$ cat config.mk
export PLATFORM = ihp-sg13g2
export DESIGN_NAME = mem_access_unit
export DESIGN_NICKNAME = d
export VERILOG_FILES = /design/src/rtl/mem_access_unit.sv
export SDC_FILE = /design/constraint.sdc
export NUM_CORES = 1
export LEC_CHECK = 0
export ABC_AREA = 1
export BUFFER_PORTS_ARGS = -buffer_cell sg13g2_buf_2
export CORE_MARGIN = 20
export CORE_UTILIZATION = 48
export DETAILED_ROUTE_END_ITERATION = 12
export PLACE_DENSITY_LB_ADDON = 0.08
export SLEW_MARGIN = 20
export SYNTH_ARGS = -nofsm -noshare
export SYNTH_HDL_FRONTEND = slang
export SYNTH_SLANG_ARGS = --single-unit
export TNS_END_PERCENT = 30
$ cat constraint.sdc
create_clock -name clk -period 0.9 [get_ports clk]
set_input_delay 0.045 -clock clk [delete_from_list [all_inputs] [get_ports clk]]
set_output_delay 0.045 -clock clk [all_outputs]
set_load 0.01 [all_outputs]
$ cat src/rtl/mem_access_unit.sv
// mem_access_unit
//   Load/store stage behind the ALU. It accepts one memory operation at a time
//   from the single-cycle core and stalls the core while the operation is in
//   flight. It talks to a variable-latency data RAM over a mem_req/mem_ack
//   handshake and returns the aligned, sign- or zero-extended load value.
//   Misaligned accesses, the illegal size code and a bus timeout are reported
//   through rsp_err.
//
// Parameters
//   TIMEOUT  maximum number of cycles mem_req stays high without an ack
//            (0 disables the timeout)
//   CNT_W    width of the timeout counter; must be able to hold TIMEOUT
//
// Ports
//   clk, rstn                  clock and synchronous active-low reset
//   req_valid/req_ready        core request handshake (ready only in IDLE)
//   req_we, req_size,          operation: store flag, size (00 byte,
//   req_unsigned               01 half, 10 word), zero-extend flag
//   req_addr, req_wdata        effective address and store data (rt)
//   rsp_valid, rsp_rdata,      one-cycle completion pulse, extended load
//   rsp_err                    data, error flag
//   stall                      req_valid & ~rsp_valid, freezes the PC
//   mem_req, mem_we, mem_addr, RAM request, word address, byte enables and
//   mem_be, mem_wdata          lane-replicated write data
//   mem_ack, mem_rdata         RAM completion and read word
module mem_access_unit #(
  parameter int TIMEOUT = 16,
  parameter int CNT_W   = 5
) (
  input  logic        clk,
  input  logic        rstn,
  input  logic        req_valid,
  output logic        req_ready,
  input  logic        req_we,
  input  logic [1:0]  req_size,
  input  logic        req_unsigned,
  input  logic [31:0] req_addr,
  input  logic [31:0] req_wdata,
  output logic        rsp_valid,
  output logic [31:0] rsp_rdata,
  output logic        rsp_err,
  output logic        stall,
  output logic        mem_req,
  output logic        mem_we,
  output logic [31:0] mem_addr,
  output logic [3:0]  mem_be,
  output logic [31:0] mem_wdata,
  input  logic        mem_ack,
  input  logic [31:0] mem_rdata
);

  typedef enum logic [1:0] {IDLE, WAIT_ACK, RESP} state_t;

  state_t           state;
  logic [CNT_W-1:0] cnt;
  logic             lat_we;
  logic             lat_unsigned;
  logic [1:0]       lat_size;
  logic [1:0]       lat_off;
  logic             bad_req;
  logic             timeout_hit;

  function automatic logic [3:0] calc_be(input logic [1:0] size, input logic [1:0] off);
    case (size)
      2'b00:   calc_be = 4'b0001 << off;
      2'b01:   calc_be = off[1] ? 4'b1100 : 4'b0011;
      default: calc_be = 4'b1111;
    endcase
  endfunction

  function automatic logic [31:0] calc_wdata(input logic [1:0] size, input logic [31:0] wd);
    case (size)
      2'b00:   calc_wdata = {4{wd[7:0]}};
      2'b01:   calc_wdata = {2{wd[15:0]}};
      default: calc_wdata = wd;
    endcase
  endfunction

  // Bring the addressed lane down to bit 0, then extend to 32 bits.
  function automatic logic [31:0] load_extract(input logic [31:0] word, input logic [1:0] off,
                                               input logic [1:0] size, input logic uns);
    logic [31:0]        sh;
    logic signed [7:0]  b8;
    logic signed [15:0] h16;
    sh  = word >> {off, 3'b000};
    b8  = sh[7:0];
    h16 = sh[15:0];
    case (size)
      2'b00:   load_extract = uns ? {24'd0, sh[7:0]}  : 32'(b8);
      2'b01:   load_extract = uns ? {16'd0, sh[15:0]} : 32'(h16);
      default: load_extract = sh;
    endcase
  endfunction

  assign bad_req = (req_size == 2'b11) ||
                   ((req_size == 2'b01) && req_addr[0]) ||
                   ((req_size == 2'b10) && (req_addr[1:0] != 2'b00));

  assign timeout_hit = (TIMEOUT != 0) && (cnt == CNT_W'(TIMEOUT - 1));

  assign stall = req_valid & ~rsp_valid;

  always_ff @(posedge clk) begin
    if (!rstn) begin
      state        <= IDLE;
      cnt          <= '0;
      lat_we       <= 1'b0;
      lat_unsigned <= 1'b0;
      lat_size     <= 2'b00;
      lat_off      <= 2'b00;
      req_ready    <= 1'b1;
      rsp_valid    <= 1'b0;
      rsp_rdata    <= '0;
      rsp_err      <= 1'b0;
      mem_req      <= 1'b0;
      mem_we       <= 1'b0;
      mem_addr     <= '0;
      mem_be       <= '0;
      mem_wdata    <= '0;
    end else begin
      case (state)
        IDLE: begin
          if (req_valid && req_ready) begin
            lat_we       <= req_we;
            lat_unsigned <= req_unsigned;
            lat_size     <= req_size;
            lat_off      <= req_addr[1:0];
            req_ready    <= 1'b0;
            if (bad_req) begin
              // Rejected before the RAM ever sees it.
              state     <= RESP;
              rsp_valid <= 1'b1;
              rsp_err   <= 1'b1;
              rsp_rdata <= '0;
            end else begin
              state     <= WAIT_ACK;
              cnt       <= '0;
              mem_req   <= 1'b1;
              mem_we    <= req_we;
              mem_addr  <= {req_addr[31:2], 2'b00};
              mem_be    <= calc_be(req_size, req_addr[1:0]);
              mem_wdata <= calc_wdata(req_size, req_wdata);
            end
          end
        end
        WAIT_ACK: begin
          if (mem_ack) begin
            state     <= RESP;
            cnt       <= '0;
            mem_req   <= 1'b0;
            mem_we    <= 1'b0;
            rsp_valid <= 1'b1;
            rsp_err   <= 1'b0;
            rsp_rdata <= lat_we ? 32'd0 : load_extract(mem_rdata, lat_off, lat_size, lat_unsigned);
          end else if (timeout_hit) begin
            state     <= RESP;
            cnt       <= '0;
            mem_req   <= 1'b0;
            mem_we    <= 1'b0;
            rsp_valid <= 1'b1;
            rsp_err   <= 1'b1;
            rsp_rdata <= '0;
          end else begin
            cnt <= cnt + CNT_W'(1);
          end
        end
        RESP: begin
          state     <= IDLE;
          req_ready <= 1'b1;
          rsp_valid <= 1'b0;
          rsp_err   <= 1'b0;
          rsp_rdata <= '0;
        end
        default: begin
          state     <= IDLE;
          req_ready <= 1'b1;
          rsp_valid <= 1'b0;
          mem_req   <= 1'b0;
          mem_we    <= 1'b0;
        end
      endcase
    end
  end

endmodule

==> results of run 1 <==
==> sequential cells by signal, summed over array words and instances (netlist names) <==
| register | cells |
|---|---|
| state | 2 |
| lat_we | 1 |
| lat_size | 2 |
| lat_off | 2 |
| mem_req | 1 |
| mem_wdata | 32 |
| lat_unsigned | 1 |
| rsp_err | 1 |
| mem_we | 1 |
| rsp_valid | 1 |
| req_ready | 1 |
| cnt | 5 |
| rsp_rdata | 32 |
| mem_addr | 30 |
| mem_be | 4 |
==> stage by stage <==
stage	cell area, µm²	utilization, %	setup TNS, ps	power, mW
floorplan	12590	-	-6727	10.02
global placement	15240	64.62	-14480	11.18
global route	18970	80.42	-24170	20.26
CTS	18730	79.41	-10850	19.24
finish	18970	80.42	-14350	19.57
detailed placement	15240	64.62	-15980	11.21
==> critical path, stage by stage (launching register included) <==
cell	delay, ps
dfrbpq_2	180
nand2_2	60
nor3_2	130
nor2_2	80
nor2_2	80
nand3_1	130
buf_8	140
buf_16	90
nand2_2	30
a21oi_2	50
==> worst max-delay path by stage <==
| stage | startpoint | end | slack, ps | cells past startpoint |
|---|---|---|---|---|
| 2_1_floorplan | cnt[0] | rsp_rdata[0] | -110 | 9 |
| 3_3_place_gp | lat_off[0] | rsp_rdata[2] | -200 | 7 |
| 3_5_place_dp | state[0] | mem_addr[30] | -230 | 8 |
| 4_1_cts | cnt[1] | rsp_rdata[0] | -180 | 9 |
| 5_1_grt | state[1] | mem_addr[17] | -300 | 10 |
| 6_report | cnt[1] | rsp_rdata[25] | -200 | 9 |
==> timing repair <==
item / 4_1_cts / 5_1_grt
setup buffers: 22 / 17
setup endpoints to repair: 109 / 115
resized for setup: 58 / 23
hold buffers: 78 / 0
pin swaps: 11 / 20
endpoints found under the hold margin: 73 / 0
==> cell usage after synthesis, types with 2 or more instances <==
master	number
a21oi_2	30
buf_4	4
o21ai_1	100
nor3_1	5
nand2_1	118
inv_2	5
nor3_2	2
buf_16	5
a21oi_1	112
inv_1	77
nand2b_1	15
nor2_2	7
nand3_1	47
buf_8	18
inv_4	2
nand2_2	35
buf_1	20
buf_2	11
nor2b_1	9
nor2_1	17
dfrbpq_1	116
==> cell type report <==
class                   instances  share of cell area [%]
clock buffers                  50                   7.967
clock inverters                12                  0.3443
inverters                      85                   2.745
multi-input cells             502                   24.53
flip-flops and latches        116                   30.02
tie cells                     118                   4.515
repair buffers                477                   29.87
==> layer usage <==
layer   global-route usage (%)  wire, µm  up-vias
Metal1                       -         -     3651
Metal2                   30.00     18460     3286
Metal3                   15.94     13390      261
Metal4                  0.4461      1530        9
Metal5                       0        12        -
==> cell families (layout without fill, tap and decap cells) <==
logic type,after synthesis,after routing,share of synthesized area (%)
AO/OA/AOI/OAI,242,242,20.08
XOR/XNOR,2,2,0.2472
other,2,118,0.1236
AND/OR/NAND/NOR,258,258,18.68
flip-flops,116,116,48.39
buffers and inverters,143,624,12.48
==> power breakdown <==
part,switching [mW],internal [mW]
registers,0.232,7.73
logic,2.00,2.10
clock network,2.21,5.31
total,4.44,15.1
==> run metrics, run 1 <==
status=finished with violations; violated checks=negative hold slack, max-fanout violations, negative setup slack; RSZ-0062 raised after global routing=true; Pwr Density=1032 nW/µm²; htree depth=5; most common cell after layout, fill and taps aside=buf_2; critical path endpoint category=flop; Critical Path RT=1150 ps; Finish-stage setup viols=106; die area=38580 µm²; CTS tree=built; cell count after placement=1186; top_reg_cell synth=dfrbpq_1; sequential-to-total area share from yosys stat=48.39%; # nets final=1453; chip width=196.4 µm; Post-Route WL=33390 µm; PnR worst setup slack=-203.3 ps; Worst Hold End=lat_off[0]; first-pass GRT wire length=49310 µm; maximum number of pins on one net before global-route repair=17; Final HPWL DP=23150 µm; DRC Markers=0; worst slack, placed=-233.3 ps; clk_skew=9.279 ps; Hold Slack=-5.059 ps; Fmax=906.4 MHz; share of cells above drive strength 1=32.28%; commonest cells after routing, fill and taps aside=228 x buf_2, 120 x buf_1, 116 x tiehi, 112 x nand2_1, 109 x dfrbpq_1; Non-Filler Instances=1360; final hold violation count=1; gr ovfl total=0; number of iterations in the first detailed-routing pass=5; area grow syn2layout=61.52%; Core ar.=23590 µm²; Slew HR=91.43%; number of max-cap violations=0; CTS Buffer Depth=3; # IOs=210; area of the multi-input gates=4654 µm²; worst reg2reg path depth=9; vias in the first global route=7137; worst min-delay path startpoint=req_addr[0]; Antenna Nets Post-Route=0; Max VDD drop=0.03014 V; initial DRC count=505; WL/cell=24.55 µm; flop2flop setup slack=-200 ps; Initial Utilization=49.79%; final period utilization=122.6%; Netlist Area Pre-Place=11740 µm²; worst hold path stage count=4; Vias=7207; CTS sink count=116; Clock transition at path regs=20 ps; worst slew pin tran=215.0 ps; max-slew violations=0; Cell Rows=40; crit-path max FO=8; worst skew pair latency=370 ps; Die Y=196.4 µm; largest cells by area after synthesis=dfrbpq_1 48%, a21oi_1 8.7%, o21ai_1 7.7%; Hold WC Path Type=primary input to flop; vias per cell=5.299; tap cells=0; synth unique cells=29; Inserted Diodes=0; Leak=482.2 nW; total CTS buffers=49; Final GP Congestion=0.5858; Yosys top cell area share=48.39%; reg2reg end=rsp_rdata[25]; Syn Inst Count=763; Period minus WS final=1103 ps; Crit path arrival time=1350 ps; synthesized flop and latch total=116; CP startpoint kind=flop; r2r startpoint=cnt[1]; Crit Path Class=flop to flop; max-fanout violation count=1; Synth area leader=dfrbpq_1; syn avg cell area=15.39 µm²; Root Driver=buf_8; I/O Buffers=207; fillcell total=918; Total GRT Usage=11.18%; register area=5695 µm²; YS warnings=1; initial antenna violation count=0
Note: power is estimated with default switching activity, not from simulation.
==> run 2: changes to the inputs <==
--- a/config.mk
+++ b/config.mk
@@ -15,4 +15,3 @@
 export SYNTH_ARGS = -nofsm -noshare
 export SYNTH_HDL_FRONTEND = slang
 export SYNTH_SLANG_ARGS = --single-unit
-export TNS_END_PERCENT = 30
==> constraint.sdc (replaced) <==
create_clock -name clk -period 0.9 [get_ports clk]
set_input_delay 0.18 -clock clk [delete_from_list [all_inputs] [get_ports clk]]
set_output_delay 0.18 -clock clk [all_outputs]
set_load 0.01 [all_outputs]
==> run 2 against run 1 <==
Compared with the run above:
- worst setup slack improved by 12 ps
- clock power fell by 2%
- largest power group unchanged
- first-iteration DRC count fell by 27%
- critical path type unchanged
- die area did not move
- clock skew rose by 0.89 ps
- design area fell by 2.8%
- the run ends with max-fanout violations, negative setup slack unresolved
==> run metrics, run 2 (same netlist as run 1, synthesis figures left out) <==
crit-path max FO=3 (was 8); slowest CP cell=dfrbpq_2 (unchanged); Initial Utilization=49.79% (unchanged); worst skew pair latency=370 ps (about the same); number of max-cap violations=0 (unchanged); Leak=492.1 nW (was 482.2 nW); CP startpoint kind=flop (unchanged); first-pass GRT wire length=44760 µm (was 49310 µm); Vias=6458 (was 7207); tap cells=0 (unchanged); max-fanout violation count=1 (unchanged); status=finished with violations (unchanged); Fmax=916.1 MHz (was 906.4 MHz); WL/cell=23.19 µm (was 24.55 µm); CTS tree=built (unchanged); Slew HR=90.75% (was 91.43%); Clock transition at path regs=20 ps (about the same); net switching power=4.311 mW (was 4.438 mW); Antenna Nets Post-Route=0 (unchanged); worst slack, placed=-348.7 ps (was -233.3 ps); top flop regs=mem_wdata: 32 flops, rsp_rdata: 32 flops, mem_addr: 30 flops (unchanged); number of iterations in the first detailed-routing pass=4 (was 5); Hold WC Path Type=primary input to flop (unchanged); maximum number of pins on one net before global-route repair=17 (unchanged); Final HPWL DP=23100 µm (was 23150 µm); Die Y=196.4 µm (unchanged); Crit path buffers/inverters=7 (was 2); # IOs=210 (unchanged); violated checks=max-fanout violations, negative setup slack (was negative hold slack, max-fanout violations, negative setup slack); Finished Cell Area=18440 µm² (was 18970 µm²); Cell Rows=40 (unchanged); die area=38580 µm² (unchanged); Most common cell on crit path=buf_1; chip width=196.4 µm (unchanged); commonest cells after routing, fill and taps aside=229 x buf_2, 116 x tiehi, 106 x buf_1, 105 x dfrbpq_1, 102 x a21oi_1 (was 228 x buf_2, 120 x buf_1, 116 x tiehi, 112 x nand2_1, 109 x dfrbpq_1); DRC Markers=0 (unchanged); Max VDD drop=0.02794 V (was 0.03014 V); CTS sink count=116 (unchanged); initial antenna violation count=0 (unchanged); final hold violation count=0 (was 1); Core ar.=23590 µm² (unchanged); Period minus WS final=1092 ps (was 1103 ps); Crit path arrival time=1330 ps (was 1350 ps); worst slew pin tran=232.1 ps (was 215.0 ps); max-slew violations=0 (unchanged); # nets final=1391 (was 1453); Post-Route WL=30070 µm (was 33390 µm); vias in the first global route=6678 (was 7137); Root Driver=buf_8 (unchanged); Total GRT Usage=10.10% (was 11.18%); share of total power in the clock network=37.7% (was 38.4%); worst-path cell chain=nor2_2, inv_2, buf_1, buf_1, buf_1, buf_1, buf_1, buf_1, nand2_1, o21ai_1, a21oi_2 (was nand2_2, nor3_2, nor2_2, nor2_2, nand3_1, buf_8, buf_16, nand2_2, a21oi_2); htree depth=5 (unchanged); Critical Path RT=1140 ps (was 1150 ps); initial DRC count=370 (was 505); critical path endpoint category=flop (unchanged); gr ovfl total=0 (unchanged); total CTS buffers=49 (unchanged); Crit Path Class=flop to flop (unchanged); Final GP Congestion=0.5982 (was 0.5858); Inserted Diodes=0 (unchanged); Finish-stage setup viols=105 (was 106); Placed Area=15300 µm² (was 15240 µm²); Critical Path Max Stage Delay=200 ps (was 180 ps); area grow syn2layout=57.02% (was 61.52%); most common cell after layout, fill and taps aside=buf_2 (unchanged); combinational power share=21.6% (was 20.9%); share of cells above drive strength 1=37.09% (was 32.28%); Sw Share=22.06% (was 22.67%); clk_skew=10.17 ps (was 9.279 ps); Pwr Density=1060 nW/µm² (was 1032 nW/µm²); PnR worst setup slack=-191.5 ps (was -203.3 ps); CTS Buffer Depth=3 (unchanged); RSZ-0062 raised after global routing=true (unchanged); Pint=15.23 mW (was 15.13 mW); vias per cell=4.979 (was 5.299); final period utilization=121.3% (was 122.6%); CP delay by family, top=buffers and inverters (was simple AND/OR/NAND/NOR gates); Sequential Power Share=40.7% (about the same); I/O Buffers=207 (unchanged)
[run 2: cell count changes in the layout (fill, tap and decap cells not counted), sizes merged]
cell / delta
buf: +5
dlygate4sd3: -68
[run 2: layout make-up]
type / count / area (µm²)
Sequential cell: 116 / 5703
Multi-Input combinational cell: 502 / 4734
Fill cell: 1033 / 5146
Timing Repair Buffer: 415 / 5057
Clock buffer: 49 / 1504
Tie cell: 118 / 856.4
Inverter: 85 / 522.5
Clock inverter: 12 / 65.32
[run 2: what timing repair did]
action                                  in CTS  in global routing
resized for setup                           89                 57
endpoints found under the setup margin     113                120
hold buffers                                 7                  2
setup buffers                               21                 20
endpoints found under the hold margin        7                  2
pin swaps                                   19                 29
gates cloned                                 0                  0
[run 2: worst paths after layout]
path,slack [ps],to,depth (start not counted),start
worst max-delay path,-190,rsp_err,11,state[1]
worst min-delay path,20,mem_addr[28],3,req_addr[28]
worst max register to register,-190,rsp_err,11,state[1]
worst min register to register,280,mem_wdata[8],2,mem_wdata[8]
[run 2: worst min-delay path, stage by stage]
cell	delay (ps)
buf_2	60
o21ai_1	80
a21oi_1	30
[run 2: stage by stage]
| step | utilization, % | setup TNS, ps | std cells | hold WS (ps) | power [mW] |
|---|---|---|---|---|---|
| floorplan | - | -7738 | 879 | 276.3 | 10.11 |
| global placement | 64.76 | -28460 | 1194 | 274.5 | 11.17 |
| detailed placement | 64.88 | -31970 | 1198 | 277.2 | 11.22 |
| CTS | 76.34 | -11280 | 1286 | 0.2784 | 19.25 |
| global route | 78.18 | -21070 | 1297 | 6.221 | 20.26 |
| finish | 78.18 | -13380 | 1297 | 22.24 | 19.54 |
[run 2: metal layers]
metal | track usage (%) | vias to the layer above | wire length (µm)
Metal1 | - | 3531 | -
Metal2 | 25.67 | 2827 | 16730
Metal3 | 15.58 | 98 | 12700
Metal4 | 0.3088 | 2 | 641
Metal5 | 0 | - | 3
[run 2: power by group through the flow]
stage,combinational (mW),clock (mW),sequential [mW]
2_1_floorplan,2.08,0,8.03
6_report,4.22,7.36,7.96
3_5_place_dp,3.23,0,8.00
4_1_cts,3.88,7.41,7.95
5_1_grt,4.56,7.70,8.00
3_3_place_gp,3.19,0,7.99
==> run 3: changes to the inputs <==
--- a/config.mk
+++ b/config.mk
@@ -5,11 +5,12 @@
 export SDC_FILE = /design/constraint.sdc
 export NUM_CORES = 1
 export LEC_CHECK = 0
-export ABC_AREA = 1
+export ABC_AREA = 0
 export BUFFER_PORTS_ARGS = -buffer_cell sg13g2_buf_2
 export CORE_MARGIN = 20
 export CORE_UTILIZATION = 48
 export DETAILED_ROUTE_END_ITERATION = 12
+export GPL_TIMING_DRIVEN = 0
 export PLACE_DENSITY_LB_ADDON = 0.08
 export SLEW_MARGIN = 20
 export SYNTH_ARGS = -nofsm -noshare
==> run 3 against run 2 <==
Compared with the run above:
- the run still ends with max-fanout violations, negative setup slack unresolved
- global-route usage rose by 2.6 points
- clock skew fell by 3.5 ps
- count of clock-buffer cells in the layout did not move
- power fell by 8.6%
- critical path type unchanged
- largest cell class is now buffers
==> run metrics, run 3 <==
commonest cells after routing, fill and taps aside=223 x buf_2, 116 x tiehi, 103 x dfrbpq_1, 79 x buf_1, 73 x o21ai_1 (was 229 x buf_2, 116 x tiehi, 106 x buf_1, 105 x dfrbpq_1, 102 x a21oi_1); area grow syn2layout=75.87% (was 57.02%); Fmax=782.9 MHz (was 916.1 MHz); Inserted Diodes=0 (unchanged); Initial Utilization=49.95% (was 49.79%); worst skew pair latency=370 ps (about the same); die area=37160 µm² (was 38580 µm²); worst hold path stage count=3 (unchanged); r2r startpoint=lat_off[0] (was state[1]); worst slew pin tran=365.4 ps (was 232.1 ps); top-count cell post-synth=dfrbpq_1 (was nand2_1); Finish-stage setup viols=109 (was 105); chip width=192.8 µm (was 196.4 µm); PnR worst setup slack=-377.3 ps (was -191.5 ps); Leak=420.6 nW (was 492.1 nW); Critical Path Max Stage Delay=200 ps (about the same); area of the multi-input gates=5527 µm² (was 4734 µm²); reg2reg end=rsp_rdata[16] (was rsp_err); share of cells above drive strength 1=44.17% (was 37.09%); maximum number of pins on one net before global-route repair=17 (unchanged); Antenna Nets Post-Route=0 (unchanged); max-fanout violation count=1 (unchanged); sequential-to-total area share from yosys stat=50.72% (was 48.39%); Synth area leader=dfrbpq_1 (unchanged); RSZ-0062 raised after global routing=true (unchanged); CP startpoint kind=flop (unchanged); Critical Path RT=1150 ps (was 1140 ps); # nets final=1303 (was 1391); Final HPWL DP=24050 µm (was 23100 µm); status=finished with violations (unchanged); number of iterations in the first detailed-routing pass=5 (was 4); max-slew violations=0 (unchanged); first-pass GRT wire length=52460 µm (was 44760 µm); Metal3 wire len=15210 µm (was 12700 µm); total CTS buffers=49 (unchanged); WL/cell=31.49 µm (was 23.19 µm); Period minus WS final=1277 ps (was 1092 ps); CTS Buffer Depth=3 (unchanged); Final GP Congestion=0.5770 (was 0.5982); Max VDD drop=0.01057 V (was 0.02794 V); Post-Route WL=38070 µm (was 30070 µm); Yosys top cell area share=50.72% (was 48.39%); tap cells=0 (unchanged); most frequent cells after synthesis=116 x dfrbpq_1, 87 x nand2_1, 73 x o21ai_1 (was 118 x nand2_1, 116 x dfrbpq_1, 112 x a21oi_1); # IOs=210 (unchanged); CTS tree=built (unchanged); Total GRT Usage=12.71% (was 10.10%); most common cell after layout, fill and taps aside=buf_2 (unchanged); worst-path cell chain=buf_16, mux2_1, a221oi_1, or4_1, buf_8, buf_2, nand2_1, a21o_1 (was nor2_2, inv_2, buf_1, buf_1, buf_1, buf_1, buf_1, buf_1, nand2_1, o21ai_1, a21oi_2); Metal4 wire len=2730 µm (was 641 µm); fillcell total=642 (was 1033); Hold Slack=31.31 ps (was 22.24 ps); Die Y=192.8 µm (was 196.4 µm); register area=5706 µm² (was 5703 µm²); initial antenna violation count=0 (unchanged); synth unique cells=34 (was 29); Worst Hold End=mem_wdata[1] (was mem_addr[28]); Root Driver=buf_8 (unchanged); clk_skew=6.679 ps (was 10.17 ps); final hold violation count=0 (unchanged); synthesized flop and latch total=116 (unchanged); final core occ=87.84% (was 78.18%); Cell Rows=39 (was 40); Worst Setup SP=lat_off[0] (was state[1]); Slew HR=85.43% (was 90.75%); Core ar.=22430 µm² (was 23590 µm²); final period utilization=141.9% (was 121.3%); violated checks=max-fanout violations, negative setup slack (unchanged); top_reg_cell synth=dfrbpq_1 (unchanged); initial DRC count=520 (was 370); top flop regs=mem_wdata: 32 flops, rsp_rdata: 32 flops, mem_addr: 30 flops (unchanged); vias in the first global route=7073 (was 6678); I/O Buffers=206 (was 207); Pwr Density=907.0 nW/µm² (was 1060 nW/µm²); number of max-cap violations=0 (unchanged); largest cells by area after synthesis=dfrbpq_1 51%, mux2_1 7.4%, o21ai_1 5.9% (was dfrbpq_1 48%, a21oi_1 8.7%, o21ai_1 7.7%); Crit Path Class=flop to flop (unchanged); Vias=7061 (was 6458); worst reg2reg path depth=8 (was 11); DRC Markers=0 (unchanged); slowest CP cell=dfrbpq_2 (unchanged); Syn Inst Count=672 (was 763); vias per cell=5.840 (was 4.979); CTS sink count=116 (unchanged); Hold WC Path Type=primary input to flop (unchanged); worst min-delay path startpoint=req_wdata[1] (was req_addr[28]); wire length on Metal2=20090 µm (was 16730 µm); Crit path arrival time=1530 ps (was 1330 ps); critical path endpoint category=flop (unchanged); Clock transition at path regs=30 ps (was 20 ps); Total Power=17.87 mW (was 19.54 mW); gr ovfl total=0 (unchanged); TNS Setup=-31200 ps (was -13380 ps); htree depth=5 (unchanged); YS warnings=1 (unchanged); syn avg cell area=16.67 µm² (was 15.39 µm²); crit-path max FO=6 (was 3); flop2flop setup slack=-380 ps (was -190 ps); Netlist Area Pre-Place=11200 µm² (was 11740 µm²)
==> run 3: per-layer routing <==
metal,part of all wire [%],global-route usage (%),vias up
Metal4,7.2,0.7152,6
Metal2,53,32.87,3314
Metal1,-,-,3370
Metal5,0.11,0,-
Metal3,40,18.91,371
==> run 3: report_power, final <==
group          total, mW  switching (mW)  internal, mW
logic               2.99            1.32          1.67
registers           7.45           0.115          7.33
clock network       7.44            2.14          5.30
total               17.9            3.57          14.3
==> run 3: what timing repair did <==
action | in CTS | in global routing
setup buffers | 44 | 54
pin swaps | 46 | 50
endpoints found under the setup margin | 116 | 120
hold buffers | 31 | 0
gates resized for setup | 205 | 105
hold endpoints to repair | 31 | 0
cloned | 0 | 0
==> run 3: kinds of logic (layout without fill, tap and decap cells) <==
family / count (synthesis) / count (layout) / share of synthesized area [%]
AO/OA/AOI/OAI: 194 / 194 / 17.21
buffers and inverters: 71 / 492 / 6.203
flip-flops: 116 / 116 / 50.72
multiplexers: 47 / 47 / 7.790
other: 2 / 118 / 0.1296
AND/OR/NAND/NOR: 242 / 242 / 17.94
==> run 3: stage by stage <==
step	setup slack, ps	instances	area, µm²
floorplan	-281.1	788	12710
global placement	-378.2	994	14580
detailed placement	-1039	1043	14940
CTS	-366.8	1171	18820
global route	-445.5	1209	19700
finish	-377.3	1209	19700
==> run 3: critical path, delay by kind of cell (launching register included) <==
family / cells / cell delay [ps]
AO/OA/AOI/OAI: 2 / 290
buffers and inverters: 3 / 270
AND/OR/NAND/NOR: 2 / 240
flip-flops: 1 / 200
multiplexers: 1 / 170
==> run 3: worst max path at each step <==
| stage | slack, ps | end |
|---|---|---|
| global route | -450 | mem_addr[24] |
| CTS | -370 | rsp_rdata[27] |
| detailed placement | -1040 | mem_wdata[26] |
| finish | -380 | rsp_rdata[16] |
| floorplan | -280 | rsp_rdata[24] |
| global placement | -380 | rsp_rdata[28] |
==> run 3: area by class of cell <==
class | count | area share, %
buffer | 48 | 4.963
timing repair buffer | 373 | 25.41
clock buffer | 49 | 7.634
multi-input combinational | 483 | 28.05
sequential | 116 | 28.96
clock inverter | 12 | 0.3315
tie | 118 | 4.346
inverter | 10 | 0.3131
